**config.mk**
```make
export PLATFORM = ihp-sg13g2
export DESIGN_NAME = fetch_unit_flat
export DESIGN_NICKNAME = d
export VERILOG_FILES = /design/src/rtl/fetch_pkg.sv /design/src/rtl/fetch_if.sv /design/src/rtl/fetch_fifo.sv /design/src/rtl/fetch_unit.sv /design/src/flat_wrapper.sv
export SDC_FILE = /design/constraint.sdc
export NUM_CORES = 1
export LEC_CHECK = 0
export ABC_AREA = 1
export BUFFER_PORTS_ARGS = -buffer_cell sg13g2_buf_1
export CAP_MARGIN = 20
export CORE_MARGIN = 18
export CORE_UTILIZATION = 45
export DETAILED_ROUTE_END_ITERATION = 6
export HOLD_SLACK_MARGIN = 0.12
export PLACE_DENSITY = 0.66
export SLEW_MARGIN = 25
export SYNTH_ARGS = -nofsm -noshare
export SYNTH_HDL_FRONTEND = slang
export SYNTH_SLANG_ARGS = --single-unit
```
**constraint.sdc**
```tcl
create_clock -name clk -period 1.3 [get_ports clk]
set_input_delay 0.065 -clock clk [delete_from_list [all_inputs] [get_ports clk]]
set_output_delay 0.065 -clock clk [all_outputs]
set_load 0.01 [all_outputs]
```
**src/rtl/fetch_pkg.sv**
```systemverilog
// Shared types for the instruction fetch stage: FSM states, FIFO entry layout
// and the default address/instruction width.
package fetch_pkg;

   localparam int XLEN_DEFAULT = 32;

   typedef enum logic [1:0] {
      IDLE,
      WAIT,
      DROP
   } fetch_state_t;

   typedef struct packed {
      logic [XLEN_DEFAULT-1:0] pc;
      logic [XLEN_DEFAULT-1:0] instr;
   } fetch_entry_t;

endpackage

```
**src/rtl/fetch_if.sv**
```systemverilog
// Bundle of the PC, instruction-memory and decode handshake signals around the
// fetch stage. The fetch unit sits on the master side; PC/memory/decode on slave.
interface fetch_if import fetch_pkg::*; #(
   parameter int XLEN = XLEN_DEFAULT
);

   logic [XLEN-1:0] pc;
   logic            pc_adv;
   logic            flush;

   logic            imem_req;
   logic [XLEN-1:0] imem_addr;
   logic            imem_gnt;
   logic            imem_rvalid;
   logic [XLEN-1:0] imem_rdata;

   logic            dec_valid;
   logic            dec_ready;
   logic [XLEN-1:0] dec_instr;
   logic [XLEN-1:0] dec_pc;

   modport master (
      input  pc, flush, imem_gnt, imem_rvalid, imem_rdata, dec_ready,
      output pc_adv, imem_req, imem_addr, dec_valid, dec_instr, dec_pc
   );

   modport slave (
      output pc, flush, imem_gnt, imem_rvalid, imem_rdata, dec_ready,
      input  pc_adv, imem_req, imem_addr, dec_valid, dec_instr, dec_pc
   );

endinterface

```
**src/rtl/fetch_fifo.sv**
```systemverilog
// Small show-ahead FIFO holding fetched {pc, instr} entries. The head reads as
// zero while empty so decode never sees stale storage contents.
module fetch_fifo import fetch_pkg::*; #(
   parameter int  DEPTH   = 4,
   parameter type entry_t = fetch_entry_t,
   localparam int AW      = $clog2(DEPTH),
   localparam int CW      = $clog2(DEPTH + 1)
) (
   input  logic          clk,
   input  logic          rst_n,
   input  logic          push,
   input  entry_t        push_data,
   input  logic          pop,
   input  logic          clear,
   output entry_t        head,
   output logic          full,
   output logic          empty,
   output logic [CW-1:0] count
);

   entry_t          mem [DEPTH];
   logic [AW-1:0]   wr_ptr;
   logic [AW-1:0]   rd_ptr;

   assign empty = (count == '0);
   assign full  = (count == CW'(DEPTH));
   assign head  = empty ? '0 : mem[rd_ptr];

   // Storage array is written on push only; it carries no reset.
   always_ff @(posedge clk) begin
      if (push) mem[wr_ptr] <= push_data;
   end

   // Pointer and occupancy bookkeeping; clear empties the FIFO in one cycle.
   always_ff @(posedge clk) begin
      if (!rst_n || clear) begin
         wr_ptr <= '0;
         rd_ptr <= '0;
         count  <= '0;
      end else begin
         if (push) wr_ptr <= wr_ptr + AW'(1);
         if (pop)  rd_ptr <= rd_ptr + AW'(1);
         case ({push, pop})
            2'b10:   count <= count + CW'(1);
            2'b01:   count <= count - CW'(1);
            default: count <= count;
         endcase
      end
   end

endmodule

```
**src/rtl/fetch_unit.sv**
```systemverilog
// Instruction fetch stage: one outstanding instruction-memory read at a time,
// returned words buffered with their PC, branch flush discards everything.
module fetch_unit import fetch_pkg::*; #(
   parameter int DEPTH = 4,
   parameter int XLEN  = XLEN_DEFAULT
) (
   input  logic     clk,
   input  logic     rst_n,
   fetch_if.master  bus
);

   localparam int CW = $clog2(DEPTH + 1);

   typedef struct packed {
      logic [XLEN-1:0] pc;
      logic [XLEN-1:0] instr;
   } entry_t;

   fetch_state_t    state;
   logic [XLEN-1:0] pc_q;
   logic [CW-1:0]   count;
   logic [CW:0]     used;
   logic            full;
   logic            empty;
   logic            req;
   logic            grant;
   logic            push;
   logic            pop;
   logic            head_valid;
   entry_t          push_entry;
   entry_t          head;

   // An in-flight request already owns a FIFO slot, so it counts as used.
   assign used       = {1'b0, count} + {{CW{1'b0}}, (state != IDLE)};
   assign req        = rst_n & !bus.flush & (used < (CW+1)'(DEPTH)) &
                       ((state == IDLE) | ((state == WAIT) & bus.imem_rvalid));
   assign grant      = req & bus.imem_gnt;
   assign push       = rst_n & (state == WAIT) & bus.imem_rvalid & !bus.flush & !full;
   assign head_valid = rst_n & !empty & !bus.flush;
   assign pop        = head_valid & bus.dec_ready;
   assign push_entry = '{pc: pc_q, instr: bus.imem_rdata};

   assign bus.imem_req  = req;
   assign bus.imem_addr = bus.pc;
   assign bus.pc_adv    = grant;
   assign bus.dec_valid = head_valid;
   assign bus.dec_instr = head.instr;
   assign bus.dec_pc    = head.pc;

   fetch_fifo #(
      .DEPTH   (DEPTH),
      .entry_t (entry_t)
   ) u_fifo (
      .clk       (clk),
      .rst_n     (rst_n),
      .push      (push),
      .push_data (push_entry),
      .pop       (pop),
      .clear     (bus.flush),
      .head      (head),
      .full      (full),
      .empty     (empty),
      .count     (count)
   );

   // Request tracking FSM; pc_q remembers the address of the outstanding read.
   always_ff @(posedge clk) begin
      if (!rst_n) begin
         state <= IDLE;
         pc_q  <= '0;
      end else begin
         case (state)
            IDLE: begin
               if (grant) begin
                  state <= WAIT;
                  pc_q  <= bus.pc;
               end
            end
            WAIT: begin
               if (bus.imem_rvalid) begin
                  if (grant) begin
                     state <= WAIT;
                     pc_q  <= bus.pc;
                  end else begin
                     state <= IDLE;
                  end
               end else if (bus.flush) begin
                  state <= DROP;
               end
            end
            DROP: begin
               if (bus.imem_rvalid) state <= IDLE;
            end
            default: state <= IDLE;
         endcase
      end
   end

endmodule

```
**src/flat_wrapper.sv**
```systemverilog
// flat-port wrapper written by rule: the top's interface ports become plain ports
module fetch_unit_flat import fetch_pkg::*;
#(
   parameter int DEPTH = 4,
   parameter int XLEN  = XLEN_DEFAULT
)
  (clk, rst_n, bus_pc, bus_flush, bus_imem_gnt, bus_imem_rvalid, bus_imem_rdata, bus_dec_ready, bus_pc_adv, bus_imem_req, bus_imem_addr, bus_dec_valid, bus_dec_instr, bus_dec_pc);
  fetch_if #(.XLEN(XLEN)) bus_i ();
  input  logic clk;
  input  logic rst_n;
  input wire logic [$bits(bus_i.pc)-1:0] bus_pc;
  input wire logic [$bits(bus_i.flush)-1:0] bus_flush;
  input wire logic [$bits(bus_i.imem_gnt)-1:0] bus_imem_gnt;
  input wire logic [$bits(bus_i.imem_rvalid)-1:0] bus_imem_rvalid;
  input wire logic [$bits(bus_i.imem_rdata)-1:0] bus_imem_rdata;
  input wire logic [$bits(bus_i.dec_ready)-1:0] bus_dec_ready;
  output wire logic [$bits(bus_i.pc_adv)-1:0] bus_pc_adv;
  output wire logic [$bits(bus_i.imem_req)-1:0] bus_imem_req;
  output wire logic [$bits(bus_i.imem_addr)-1:0] bus_imem_addr;
  output wire logic [$bits(bus_i.dec_valid)-1:0] bus_dec_valid;
  output wire logic [$bits(bus_i.dec_instr)-1:0] bus_dec_instr;
  output wire logic [$bits(bus_i.dec_pc)-1:0] bus_dec_pc;
  assign bus_i.pc = bus_pc;
  assign bus_i.flush = bus_flush;
  assign bus_i.imem_gnt = bus_imem_gnt;
  assign bus_i.imem_rvalid = bus_imem_rvalid;
  assign bus_i.imem_rdata = bus_imem_rdata;
  assign bus_i.dec_ready = bus_dec_ready;
  assign bus_pc_adv = bus_i.pc_adv;
  assign bus_imem_req = bus_i.imem_req;
  assign bus_imem_addr = bus_i.imem_addr;
  assign bus_dec_valid = bus_i.dec_valid;
  assign bus_dec_instr = bus_i.dec_instr;
  assign bus_dec_pc = bus_i.dec_pc;
  fetch_unit #(.DEPTH(DEPTH), .XLEN(XLEN)) u_core (.clk(clk), .rst_n(rst_n), .bus(bus_i));
endmodule
```
# Word-level counts from Yosys, hierarchy flattened
# Memories as Yosys holds them, arrays and structs flattened. A register that Yosys moved wholly into a read port is not among the register bits.
# Index checks and enable logic that the tools add are counted.
# word_totals
ram_bits,256
memories,1
register_bits,41
# memory_table
name,depth,word_bits,read_ports,rd_ports_with_merged_regs,write_ports,line,text
u_core.u_fifo.mem,4,64,1,1,1,fetch_fifo.sv:21,entry_t mem [DEPTH];
# classes
n_mux,15
n_lt_le_gt_ge,1
eq_ne,9
reduce_logical,12
addsub,5
n_bitwise,13
# op_table
op,count
$mux W32,2
$mux W64,1
$pmux W32 S2,1
$and A1 B1 Y1,12
$mux W2,6
$ne A2 B2 Y1 const B,3
$pmux W2 S3,1
$pmux W3 S2,1
$reduce_bool A2 Y1,3
$add A2 B1 Y2 const B,2
$add A3 B1 Y4,1
$eq A2 B1 Y1 const B,2
$eq A2 B2 Y1 const B,2
$logic_not A1 Y1,4
$lt A4 B3 Y1 const B,1
$add A3 B1 Y3 const B,1
$eq A3 B3 Y1 const B,1
$logic_not A3 Y1,1
$mux W1,3
$ne A3 B3 Y1 const B,1
$reduce_and A3 Y1,1
$sub A3 B1 Y3 const B,1
$logic_not A2 Y1,1
$reduce_and A2 Y1,1
other kinds (2),2

# Logic depth before layout (Yosys ltp)
# Gate-level depths: netlist (run 1).
# logic_depth
ltp_word,9
depth_mapped,12
mapped_depth_nobuf,10

# Hierarchy
# From an unflattened synthesis (run 1), not the netlist that was laid out.
# hier_totals
hier_cells,1714
hier_area_um2,27486.3
# by_module_without_submodules
module,instances,area_each_um2,seq_area_each_um2,cells_each
fetch_fifo,1,23895.6,12982.0,1446
fetch_unit,1,3590.7,1665.6,268

# Worst setup path after synthesis (run 1)
# OpenSTA, ideal clock, no wires.
# synth_path
path_kind,register to register
startpoint,reg u_core.state[1]
endpoint,reg u_core.pc_q[14]
synth_period_minus_slack_ns,1.088
arrival_time_ns,0.961
path_slack_ns,0.212
stages_incl_launch_ff,12
cell_sequence,dfrbpq_1 > inv_1 > nand3_1 > inv_1 > nand2_1 > o21ai_1 > nand3_1 > buf_1 > buf_2 > buf_2 > o21ai_1 > a21oi_1
# synth_between
elab_chain_cells,9
word_cells_on_any_way,16
classes_between,1 x add/sub; 1 x order compare; 2 x eq/ne; 3 x mux; 5 x bitwise; 4 x reduce/logical
# synth_lines
element,line,text
"start, declared",fetch_unit.sv:19,fetch_state_t state;
"start signal, assigned",fetch_unit.sv:69,state <= IDLE;
"start signal, assigned",fetch_unit.sv:75,state <= WAIT;
"start signal, assigned",fetch_unit.sv:82,state <= WAIT;
$reduce_bool A2 Y1,fetch_unit.sv:34,"assign used = {1'b0, count} + {{CW{1'b0}}, (state != IDLE)};"
$add A3 B1 Y4,fetch_unit.sv:34,
$lt A4 B3 Y1,fetch_unit.sv:35,assign req = rst_n & !bus.flush & (used < (CW+1)'(DEPTH)) &
$and A1 B1 Y1 (2 in a row),fetch_unit.sv:35,
$and A1 B1 Y1,fetch_unit.sv:37,assign grant = req & bus.imem_gnt;
$mux W32 (2 in a row),n/a,
$pmux W32 S2,fetch_unit.sv:72,case (state)
"end signal, assigned",fetch_unit.sv:76,pc_q <= bus.pc;
"end signal, assigned",fetch_unit.sv:83,pc_q <= bus.pc;
"end, declared",fetch_unit.sv:20,logic [XLEN-1:0] pc_q;
# Several ways; a longest one is shown, not always the timed one. The select of a mux whose other input is x is not followed.
# A chain may end at the register's enable or synchronous reset.

# Final worst setup path (run 1)
# layout_path
startpoint,reg u_core.state[1]
endpoint,reg u_core.pc_q[18]
# Same word-level chain as after synthesis.

==> summary.txt, run 1 <==
Timing
  – Relative slew slack: 89.71%
  – FMAX: ~710 MHz
  – Max-fanout violation count: 0
  – Setup TNS: -0.9601 ns
  – Setup violations, final: 33
  – RSZ-0062 raised after global routing: yes
  – Final setup margin: -0.1003 ns
  – Final Hold Fails: 0
  – Final max-slew violation count: 0
  – Slew @ Worst Pin: 0.2580 ns
  – Crit path time final: 1.400 ns
  – Tcrit/Tclk final: 107.7%
  – Skew final: 0.008216 ns

Clocking
  – CTS H-Tree Depth: 3
  – Worst skew pair latency: between 0.3 and 0.4 ns
  – CTS tree: built
  – Reg clk slew, reported paths: approximately 0.030 ns
  – CTS sink cnt: 299
  – CTS max path bufs: 3
  – Clk root buf: buf_8
  – Num CTS Buffers: 47

Critical path
  – Worst flop-to-flop path endpoint: u_core.pc_q[18]
  – Crit path DAT: 1.58 ns
  – Crit path launch: u_core.state[1]
  – Critical Path End Type: flip-flop
  – Slowest CP cell: dfrbpq_2
  – Worst Setup EP: u_core.pc_q[18]
  – R2R setup slack: -0.10 ns
  – Worst r2r src: u_core.state[1]
  – Startpoint Class: flip-flop
  – CP Cell Sequence: inv_2, nand3_1, inv_2, nand2_2, o21ai_1, buf_1, nand3_1, buf_8, buf_8, buf_16, o21ai_1, a21oi_1
  – Crit-path max FO: 7
  – CP peak stage delay: 0.18 ns
  – Worst Reg-to-Reg Cells: 12
  – WS Path Type: reg2reg
  – WP data required: 1.48 ns
  – Levels on crit path: 12
  – Crit path buffers/inverters: 6
  – CP delay by family, top: buffers and inverters

Routing
  – Post-DR vias/cell: 5.261
  – Detailed Route WL: between 50,000 and 60,000 um
  – Antenna violation net count after detailed routing: 0
  – DRC errors left: 0
  – Initial drt markers: between 500 and 600
  – DR pass1 iterations: 4
  – Via count: approximately 12k
  – WL/cell: 23.04 um

GRT
  – Vias in the first global route: 12.50k
  – Grt ovf: 0
  – Antenna violations before repair: 0
  – Total global-route track usage: 8.906%
  – First-pass GRT wire length: 82,140 um
  – Pin count of the biggest net entering global routing: 9

Yosys
  – Synth area leaders: dfrbpq_1 (57%), o21ai_1 (12%), nand2_1 (7.6%)
  – Register area share after synthesis: 56.66%
  – Largest family of logic cells by synthesized area: compound AO/OA/AOI/OAI gates
  – Cell variety after synth: 24
  – Dominant synthesized flop cell: dfrbpq_1
  – Mux cell area share after synthesis: 0%
  – Cell taking the most area after synthesis: dfrbpq_1
  – Synth Instances: 1,609
  – Synth Area per Inst: 16.07 sq um
  – Synth top area share: around 57%
  – Most frequent cells after synthesis: o21ai_1 (355), dfrbpq_1 (299), nand2_1 (271)
  – Mapped Area: roughly 0.026 sq mm
  – Warnings from Yosys: 1
  – Yosys reg bits: 299
  – Post-synthesis xor/xnor area fraction: 0.05615%
  – Simple-gate share of the synthesized area: 15.47%
  – Top-count cell post-synth: o21ai_1
  – Compound-Gate Fraction of Synth Area: between 10% and 20%

Min path
  – Type of the most critical hold path: in2reg

Placed design
  – GP Congestion: 0.5147
  – Hpwl dp: 39,210 um
  – Post-DP Area: ~0.031 sq mm
  – Pre-CTS setup slack: -0.03999 ns
  – Port Buffers: 168

Cells and area
  – Nets: between 2k and 2.5k
  – Share of cells above drive strength 1: roughly 17%
  – Cell area after layout: approximately 0.037 sq mm
  – N_diodes: 0
  – Area grow syn2layout: 42.16%

Floorplanning
  – Tap Count: 0
  – Die X: about 280 um
  – Initial Util: a little under half
  – Core area: 0.05693 sq mm
  – Ports: between 150 and 200
  – # rows: 63
  – Die footprint: 0.07600 sq mm
  – Die height: about 280 um

Flow run
  – Number of max-cap violations: 0

Power and ir drop
  – Lkg Pwr: roughly 1600 nW
  – Total Power: 21.53 mW
  – Max VDD drop: 28,480 uV
  – PD cells: 586.0 mW/mm^2

Outcome
  – Failing checks: negative setup slack
  – Status: finished, violations left
area by class of cell:
class,count,area (sq um)
clock buffers,50,2072
fillers,2791,20180
inverters,145,851.0
multi-input cells,1014,9286
flip-flops and latches,299,14650
tie cells,299,2170
repair buffers,506,7713
cells in the final DEF, fill, tap and decap left out, types with 19 or more instances in the layout:
| master | count |
|---|---|
| buf_1 | 168 |
| buf_8 | 121 |
| dfrbpq_1 | 295 |
| nand2_1 | 266 |
| buf_2 | 105 |
| a21o_1 | 65 |
| inv_1 | 136 |
| dlygate4sd3_1 | 69 |
| a21oi_2 | 56 |
| buf_4 | 19 |
| nand3_1 | 70 |
| a21oi_1 | 43 |
| tiehi | 299 |
| o21ai_1 | 355 |
| buf_16 | 74 |
| nand2b_1 | 128 |
registers in the layout (all words and copies together), names as in the netlist, named ones only:
signal and flops:
u_core.u_fifo.wr_ptr 2, u_core.u_fifo.mem 256, u_core.u_fifo.count 3, u_core.u_fifo.rd_ptr 2
u_core.pc_q 32, u_core.state 2
metrics by stage:
| step | instances | utilization, % | hold WS, ns |
|---|---|---|---|
| 2_1_floorplan | 1907 | - | 0.1644 |
| 3_3_place_gp | 2158 | 54.19 | 0.2370 |
| 3_5_place_dp | 2159 | 54.20 | 0.2398 |
| 4_1_cts | 2290 | 61.63 | 0.1274 |
| 5_1_grt | 2313 | 64.55 | 0.1620 |
| 6_report | 2313 | 64.55 | 0.1624 |
routing by layer:
layer   GRT usage [%]  routed length (um)
Metal2          22.49               29960
Metal3          13.98               22350
Metal4        0.04515                 984
Metal5              0                   0
timing repair:
item / CTS / global route
setup buffers: 13 / 26
resized for setup: 194 / 178
pin swaps: 25 / 88
hold endpoints to repair: 168 / 0
hold buffers: 69 / 0
setup endpoints to repair: 66 / 342
worst min path at each step:
stage,from,end,cells past startpoint
3_5_place_dp,bus_imem_rdata[7],u_core.u_fifo.mem[3][7],3
6_report,bus_dec_ready,u_core.u_fifo.count[1],5
3_3_place_gp,bus_imem_rdata[29],u_core.u_fifo.mem[3][29],3
2_1_floorplan,bus_imem_rdata[0],u_core.u_fifo.mem[3][0],2
5_1_grt,bus_dec_ready,u_core.u_fifo.count[1],5
4_1_cts,bus_dec_ready,u_core.u_fifo.count[1],5
worst register-to-register path, delay by kind of cell (launching register included):
kind | cells | stage delay (ns)
compound gates | 3 | 0.28
simple gates | 3 | 0.30
flops | 1 | 0.18
buf+inv | 6 | 0.51
power breakdown:
group / total, mW / internal (mW) / switching, mW
registers: 12.7 / 12.6 / 0.107
logic: 1.04 / 0.469 / 0.571
clock network: 7.76 / 5.07 / 2.69
kinds of logic after synthesis:
logic type / count (synthesis)
xor gates and xnor gates: 1
and+or+nand+nor: 494
DFF: 299
buffers and inverters: 295
AOI/OAI and AO/OA: 519
other: 1
(Power assumes the default switching activity.)
==> run 2: changes to the inputs <==
--- a/config.mk
+++ b/config.mk
@@ -10,9 +10,11 @@
 export CAP_MARGIN = 20
 export CORE_MARGIN = 18
 export CORE_UTILIZATION = 45
+export CTS_CLUSTER_SIZE = 7
 export DETAILED_ROUTE_END_ITERATION = 6
 export HOLD_SLACK_MARGIN = 0.12
-export PLACE_DENSITY = 0.66
+export PLACE_DENSITY = 0.67
+export RECOVER_POWER = 100
 export SLEW_MARGIN = 25
 export SYNTH_ARGS = -nofsm -noshare
 export SYNTH_HDL_FRONTEND = slang
==> run 2 against run 1 <==
  * The flow still finishes with violations (negative setup slack)
  * Design area is 11% higher
  * Global-route usage is 0.31 points higher
  * Clock skew is 0.00050 ns lower
  * First-iteration DRC count is 25% higher
  * Flip-flop and latch count stayed put
  * Total power is 4.8% higher
  * Worst hold slack better by 0.036 ns
  * Clock power is 12% higher
  * Non-clock buffer count is 63 higher
  * Die area stayed put
  * Routed wire length is 13% higher
  * Count of clock-buffer cells in the layout is 7 higher
  * Largest power group unchanged
==> summary.txt, run 2 (synthesized netlist as in run 1, its figures left out) <==
Floorplanning
  – Die height: 275.7 um (unchanged)
  – Initial Util: 45.41% (unchanged)
  – Tap Count: 0 (unchanged)
  – # rows: 63 (unchanged)
  – Die footprint: 0.07600 sq mm (unchanged)
  – Ports: 169 (unchanged)
  – Core area: 0.05693 sq mm (unchanged)
  – Die X: 275.7 um (unchanged)

Critical path
  – Worst r2r src: u_core.state[1]
  – WP data required: 1.47 ns (about the same)
  – Worst Reg-to-Reg Cells: 10 (-2)
  – Critical Path End Type: flip-flop
  – Worst flop-to-flop path endpoint: u_core.u_fifo.mem[0][22]
  – Crit path DAT: 1.63 ns (+0.05 ns)
  – Crit-path max FO: 7 (unchanged)
  – R2R setup slack: -0.16 ns (-0.06 ns)
  – Startpoint Class: flip-flop
  – WS Path Type: reg2reg

Power and ir drop
  – Lkg Pwr: 1453 nW (-7.0%)
  – PD cells: 552.2 mW/mm^2 (-5.8%)
  – Max VDD drop: 18,020 uV (-37%)
  – Total Power: 22.57 mW (+4.8%)

Routing
  – Detailed Route WL: 60,030 um (+13%)
  – Via count: 13.06k (+7.3%)
  – DR pass1 iterations: 5 (+1)
  – Post-DR vias/cell: 5.476 (+4.1%)
  – Antenna violation net count after detailed routing: 0 (unchanged)
  – DRC errors left: 0 (unchanged)
  – WL/cell: 25.18 um (+9.3%)
  – Initial drt markers: 715 (+25%)

Outcome
  – Status: finished, violations left
  – Failing checks: negative setup slack

Timing
  – Final Hold Fails: 0 (unchanged)
  – Tcrit/Tclk final: 112.3% (+4.5 points)
  – RSZ-0062 raised after global routing: yes
  – Slew @ Worst Pin: 0.2133 ns (-0.04479 ns)
  – Final max-slew violation count: 0 (unchanged)
  – Skew final: 0.007714 ns (-0.0005020 ns)
  – FMAX: 685.3 MHz (-4.0%)
  – Max-fanout violation count: 0 (unchanged)
  – Setup TNS: -27.39 ns (-26.43 ns)
  – Setup violations, final: 327 (+890%)
  – Final setup margin: -0.1593 ns (-0.05896 ns)
  – Relative slew slack: 91.50% (+1.8 points)
  – Crit path time final: 1.459 ns (+0.05896 ns)

Placed design
  – Pre-CTS setup slack: -0.2157 ns (-0.1757 ns)
  – GP Congestion: 0.5181 (+0.66%)
  – Port Buffers: 168 (unchanged)
  – Hpwl dp: 38,440 um (-1.9%)

Clocking
  – CTS max path bufs: 3 (unchanged)
  – Clk root buf: buf_8
  – Num CTS Buffers: 52 (+11%)
  – Reg clk slew, reported paths: 0.02 ns (about the same)
  – CTS H-Tree Depth: 3 (unchanged)
  – CTS sink cnt: 299 (unchanged)
  – CTS tree: built
  – Worst skew pair latency: 0.32 ns (about the same)

GRT
  – First-pass GRT wire length: 85,460 um (+4.1%)
  – Antenna violations before repair: 0 (unchanged)
  – Grt ovf: 0 (unchanged)
  – Vias in the first global route: 13.02k (+4.1%)
  – Total global-route track usage: 9.212% (+0.31 points)
  – Pin count of the biggest net entering global routing: 9 (unchanged)

Min path
  – WHS Endpoint: u_core.pc_q[17]
  – Worst hold start: rst_n
  – Type of the most critical hold path: in2reg
  – WHS Path Cells: 4 (-1)

Cells and area
  – Area grow syn2layout: 58.14%
  – Most frequent cells in the layout: o21ai_1 (355), tiehi (299), dfrbpq_1 (295)
  – Max reg flops: 256 (unchanged)
  – Share of cells above drive strength 1: 23.32% (+6.1 points)
  – Commonest non-fill, non-tap cell in the layout: o21ai_1
  – Nets: 2,450 (+2.9%)
  – N_diodes: 0 (unchanged)
  – Top reg by flops: u_core.u_fifo.mem
  – Largest regs: u_core.u_fifo.mem: 256 flops, u_core.pc_q: 32 flops, u_core.u_fifo.count: 3 flops

Flow run
  – Number of max-cap violations: 0 (unchanged)
==> run 2: cell count changes in the layout (fill, tap and decap cells not counted), sizes merged <==
| cell | delta |
|---|---|
| inv | +1 |
| buf | +70 |
==> run 2: worst max path at each step <==
stage                                from                        to  slack, ns  cells past startpoint
after floorplan           u_core.state[1]           u_core.pc_q[14]       0.21                     11
after global placement              rst_n  u_core.u_fifo.mem[0][18]      -0.07                     10
after detailed placement            rst_n  u_core.u_fifo.mem[3][58]      -0.22                     13
after CTS                 u_core.state[1]                bus_pc_adv      -0.12                     11
after global routing      u_core.state[1]  u_core.u_fifo.mem[0][33]      -0.28                     10
final                     u_core.state[1]  u_core.u_fifo.mem[0][22]      -0.16                     10
==> run 2: metrics by stage <==
stage	hold WS, ns	instance area [sq um]	util, %	std cells
2_1_floorplan	0.1644	28010	-	1907
3_3_place_gp	0.2363	30550	53.66	2169
3_5_place_dp	0.2414	30570	53.70	2172
4_1_cts	0.1830	37240	65.41	2351
5_1_grt	0.2048	40880	71.81	2384
6_report	0.1979	40880	71.81	2384
==> run 2: area by class of cell <==
class / instances / area (sq um)
Clock buffer: 57 / 2390
Fill cell: 2301 / 16050
Tie cell: 299 / 2170
Clock inverter: 1 / 7.258
Inverter: 145 / 843.7
Multi-Input combinational cell: 1014 / 9600
Sequential cell: 299 / 14650
Timing Repair Buffer: 569 / 11210
==> run 2: power breakdown <==
| part | switching [mW] | internal (mW) |
|---|---|---|
| Sequential | 0.110 | 12.6 |
| Combinational | 0.599 | 0.504 |
| Clock | 2.89 | 5.84 |
==> run 2: repair_timing <==
| action | in CTS | in global routing |
|---|---|---|
| endpoints found under the setup margin | 298 | 362 |
| gates resized for setup | 350 | 373 |
| setup buffers | 63 | 48 |
| hold buffers | 69 | 0 |
| hold endpoints to repair | 164 | 0 |
| pin swaps | 47 | 125 |
| cloned | 0 | 0 |
==> run 2: worst max-delay path, cell delays in order (launching register included) <==
cell	delay (ns)
dfrbpq_2	0.19
inv_2	0.03
nand3_1	0.10
buf_1	0.10
nor3_2	0.17
buf_2	0.14
nand3_1	0.13
buf_4	0.14
buf_2	0.13
buf_8	0.10
o21ai_1	0.10
==> run 2: layer usage <==
layer	wire length (um)	share of wire, %	GRT usage, %
Metal2	33950	57	23.35
Metal3	24000	40	14.43
Metal4	2032	3.4	0
Metal5	42	0.070	0
==> run 3: changes to the inputs <==
==> constraint.sdc (replaced) <==
create_clock -name clk -period 1.8 [get_ports clk]
set_input_delay 0.09 -clock clk [delete_from_list [all_inputs] [get_ports clk]]
set_output_delay 0.09 -clock clk [all_outputs]
set_load 0.01 [all_outputs]
==> run 3 against run 2 <==
  * The flow now finishes without violations
  * Critical path depth increased by 2
  * First-iteration DRC count down 36%
  * Register-to-register slack better by 0.36 ns
  * Via count decreased by 9.7%
  * Clock skew is 0.0022 ns higher
  * Global-route usage is 0.66 points lower
  * Sequential power shrank 28%
  * Sequential share of layout area is 8.7 points higher
  * Clock power down 28%
  * Final cell count decreased by 5.7%
  * Routed wire length is 16% lower
  * Largest power group unchanged
  * Highest routed layer is now Metal4
==> summary.txt, run 3 (synthesized netlist as in run 1, its figures left out) <==
Floorplanning
  – Core area: 0.05693 sq mm (unchanged)
  – Die footprint: 0.07600 sq mm (unchanged)
  – Tap Count: 0 (unchanged)
  – Ports: 169 (unchanged)
  – # rows: 63 (unchanged)
  – Initial Util: 45.41% (unchanged)
  – Die height: 275.7 um (unchanged)
  – Die X: 275.7 um (unchanged)

Critical path
  – CP Cell Sequence: dlygate4sd3_1, buf_1, nand3_1, inv_1, nand2_1, o21ai_1, nand3_1, buf_4, buf_1, o21ai_1, a21oi_1, dlygate4sd3_1
  – Worst flop-to-flop path endpoint: u_core.pc_q[5]
  – Critical Path End Type: flip-flop
  – R2R setup slack: 0.20 ns (+0.36 ns)
  – Crit path DAT: 1.83 ns (+0.20 ns)
  – Startpoint Class: primary input
  – CP peak stage delay: 0.39 ns (+0.20 ns)
  – WP data required: 2.00 ns (+0.53 ns)
  – Slowest CP cell: dlygate4sd3_1
  – Worst Reg-to-Reg Cells: 11 (+1)
  – Crit-path max FO: 6 (-1)
  – Worst r2r src: u_core.state[1]
  – WS Path Type: in2reg

Min path
  – WHS Endpoint: u_core.pc_q[3]
  – WHS Path Cells: 5 (+1)
  – Worst hold start: bus_imem_gnt
  – Type of the most critical hold path: in2reg

Clocking
  – Num CTS Buffers: 52 (unchanged)
  – CTS sink cnt: 299 (unchanged)
  – CTS H-Tree Depth: 3 (unchanged)
  – Worst skew pair latency: 0.32 ns (about the same)
  – CTS tree: built
  – Reg clk slew, reported paths: 0.03 ns (about the same)
  – CTS max path bufs: 3 (unchanged)
  – Clk root buf: buf_8

Cells and area
  – N_diodes: 0 (unchanged)
  – Share of cells above drive strength 1: 4.046% (-19 points)
  – Area of the multi-input gates: 0.008958 sq mm (-6.7%)
  – Top reg by flops: u_core.u_fifo.mem
  – Max reg flops: 256 (unchanged)
  – FILL cells: 3,061 (+33%)
  – Largest regs: u_core.u_fifo.mem: 256 flops, u_core.pc_q: 32 flops, u_core.u_fifo.count: 3 flops
  – Commonest non-fill, non-tap cell in the layout: o21ai_1
  – Nets: 2,315 (-5.5%)
  – Register area: 0.01465 sq mm (about the same)
  – Area grow syn2layout: 27.13%
  – Most frequent cells in the layout: o21ai_1 (355), buf_1 (340), tiehi (299)

Power and ir drop
  – Max VDD drop: 18,760 uV (+4.1%)
  – PD cells: 490.0 mW/mm^2 (-11%)
  – Lkg Pwr: 1695 nW (+17%)

GRT
  – Antenna violations before repair: 0 (unchanged)
  – First-pass GRT wire length: 78,930 um (-7.7%)
  – Vias in the first global route: 12.42k (-4.6%)
  – Grt ovf: 0 (unchanged)
  – Pin count of the biggest net entering global routing: 9 (unchanged)
  – Total global-route track usage: 8.554% (-0.66 points)

Timing
  – Setup TNS: 0 ns (+27.39 ns)
  – FMAX: just over 600 MHz
  – Max-fanout violation count: 0 (unchanged)
  – Crit path time final: between 1.5 and 2 ns
  – Slew @ Worst Pin: 0.3110 ns (+0.09774 ns)
  – Final max-slew violation count: 0 (unchanged)
  – Relative slew slack: 87.60% (-3.9 points)
  – Hold slack: 0.1763 ns (-0.02159 ns)
  – Tcrit/Tclk final: 90.68%
  – Skew final: 0.009871 ns (+0.002157 ns)
  – Setup violations, final: 0 (-100%)
  – RSZ-0062 raised after global routing: no
  – Final Hold Fails: 0 (unchanged)

Routing
  – WL/cell: 22.35 um (-11%)
  – WL Metal2: 26,200 um (-23%)
  – Antenna violation net count after detailed routing: 0 (unchanged)
  – DRC errors left: 0 (unchanged)
  – Highest metal used: Metal4
  – Metal4 WL: 723 um (-64%)
  – Detailed Route WL: 50,270 um (-16%)
  – Wire length on Metal3: 23,340 um (-2.8%)
  – Initial drt markers: 458 (-36%)
  – DR pass1 iterations: 4 (-1)
  – Via count: 11.79k (-9.7%)
  – Post-DR vias/cell: 5.242 (-4.3%)

Placed design
  – Hpwl dp: 38,180 um (-0.69%)
  – GP Congestion: 0.5144 (-0.71%)
  – Port Buffers: 168 (unchanged)

Flow run
  – Number of max-cap violations: 0 (unchanged)

Outcome
  – Status: complete, no violations
==> run 3: power by group <==
| part | switching [mW] | internal, mW | total [mW] |
|---|---|---|---|
| sequential | 0.0741 | 9.12 | 9.19 |
| combinational | 0.364 | 0.286 | 0.650 |
| clock | 2.04 | 4.22 | 6.26 |
| total | 2.48 | 13.6 | 16.1 |
==> run 3: worst max-delay path, delay by kind of cell <==
kind / cells / cell delay, ns
compound gates: 3 / 0.22
simple gates: 3 / 0.37
buf+inv: 6 / 1.15
==> run 3: final cells by class <==
cell class	count	area share (%)
clock buffer	57	7.271
clock inverter	1	0.02208
inverter	145	2.435
multi-input combinational	1014	27.26
sequential	299	44.58
tie	299	6.603
timing repair buffer	434	11.83
==> run 3: through the flow <==
stage                     util (%)  cells  total power, mW  worst slack [ns]  instance area, sq um
final                        57.73   2249            16.10            0.1677                 32860
after global routing         57.73   2249            16.53           0.01807                 32860
after CTS                    57.79   2248            16.18           0.01094                 32900
after detailed placement     51.53   2119            9.810           0.04271                 29340
after global placement       51.53   2119            9.793            0.1032                 29340
after floorplan                  -   1907            9.629            0.6973                 28010
==> run 3: what timing repair did <==
action | CTS | global route
endpoints found under the setup margin | 16 | 105
endpoints found under the hold margin | 168 | 0
resized for setup | 3 | 7
setup buffers | 0 | 1
pin swaps | 0 | 1
hold buffers | 71 | 0
==> run 3: routing by layer <==
metal,vias to the layer above,global-route usage [%]
Metal3,131,14.48
Metal4,0,0
Metal2,5185,20.31
Metal5,-,0
Metal1,6473,-
==> run 3: worst max-delay path by stage <==
stage	slack [ns]	from	cells after the start	endpoint
floorplan	0.70	rst_n	10	u_core.u_fifo.mem[3][54]
global placement	0.10	rst_n	11	u_core.u_fifo.mem[1][31]
detailed placement	0.04	rst_n	11	u_core.u_fifo.mem[1][31]
CTS	0.01	flip-flop	8	bus_dec_instr[16]
global route	0.02	u_core.state[1]	9	u_core.u_fifo.mem[1][8]
finish	0.17	bus_imem_rvalid	12	u_core.pc_q[5]
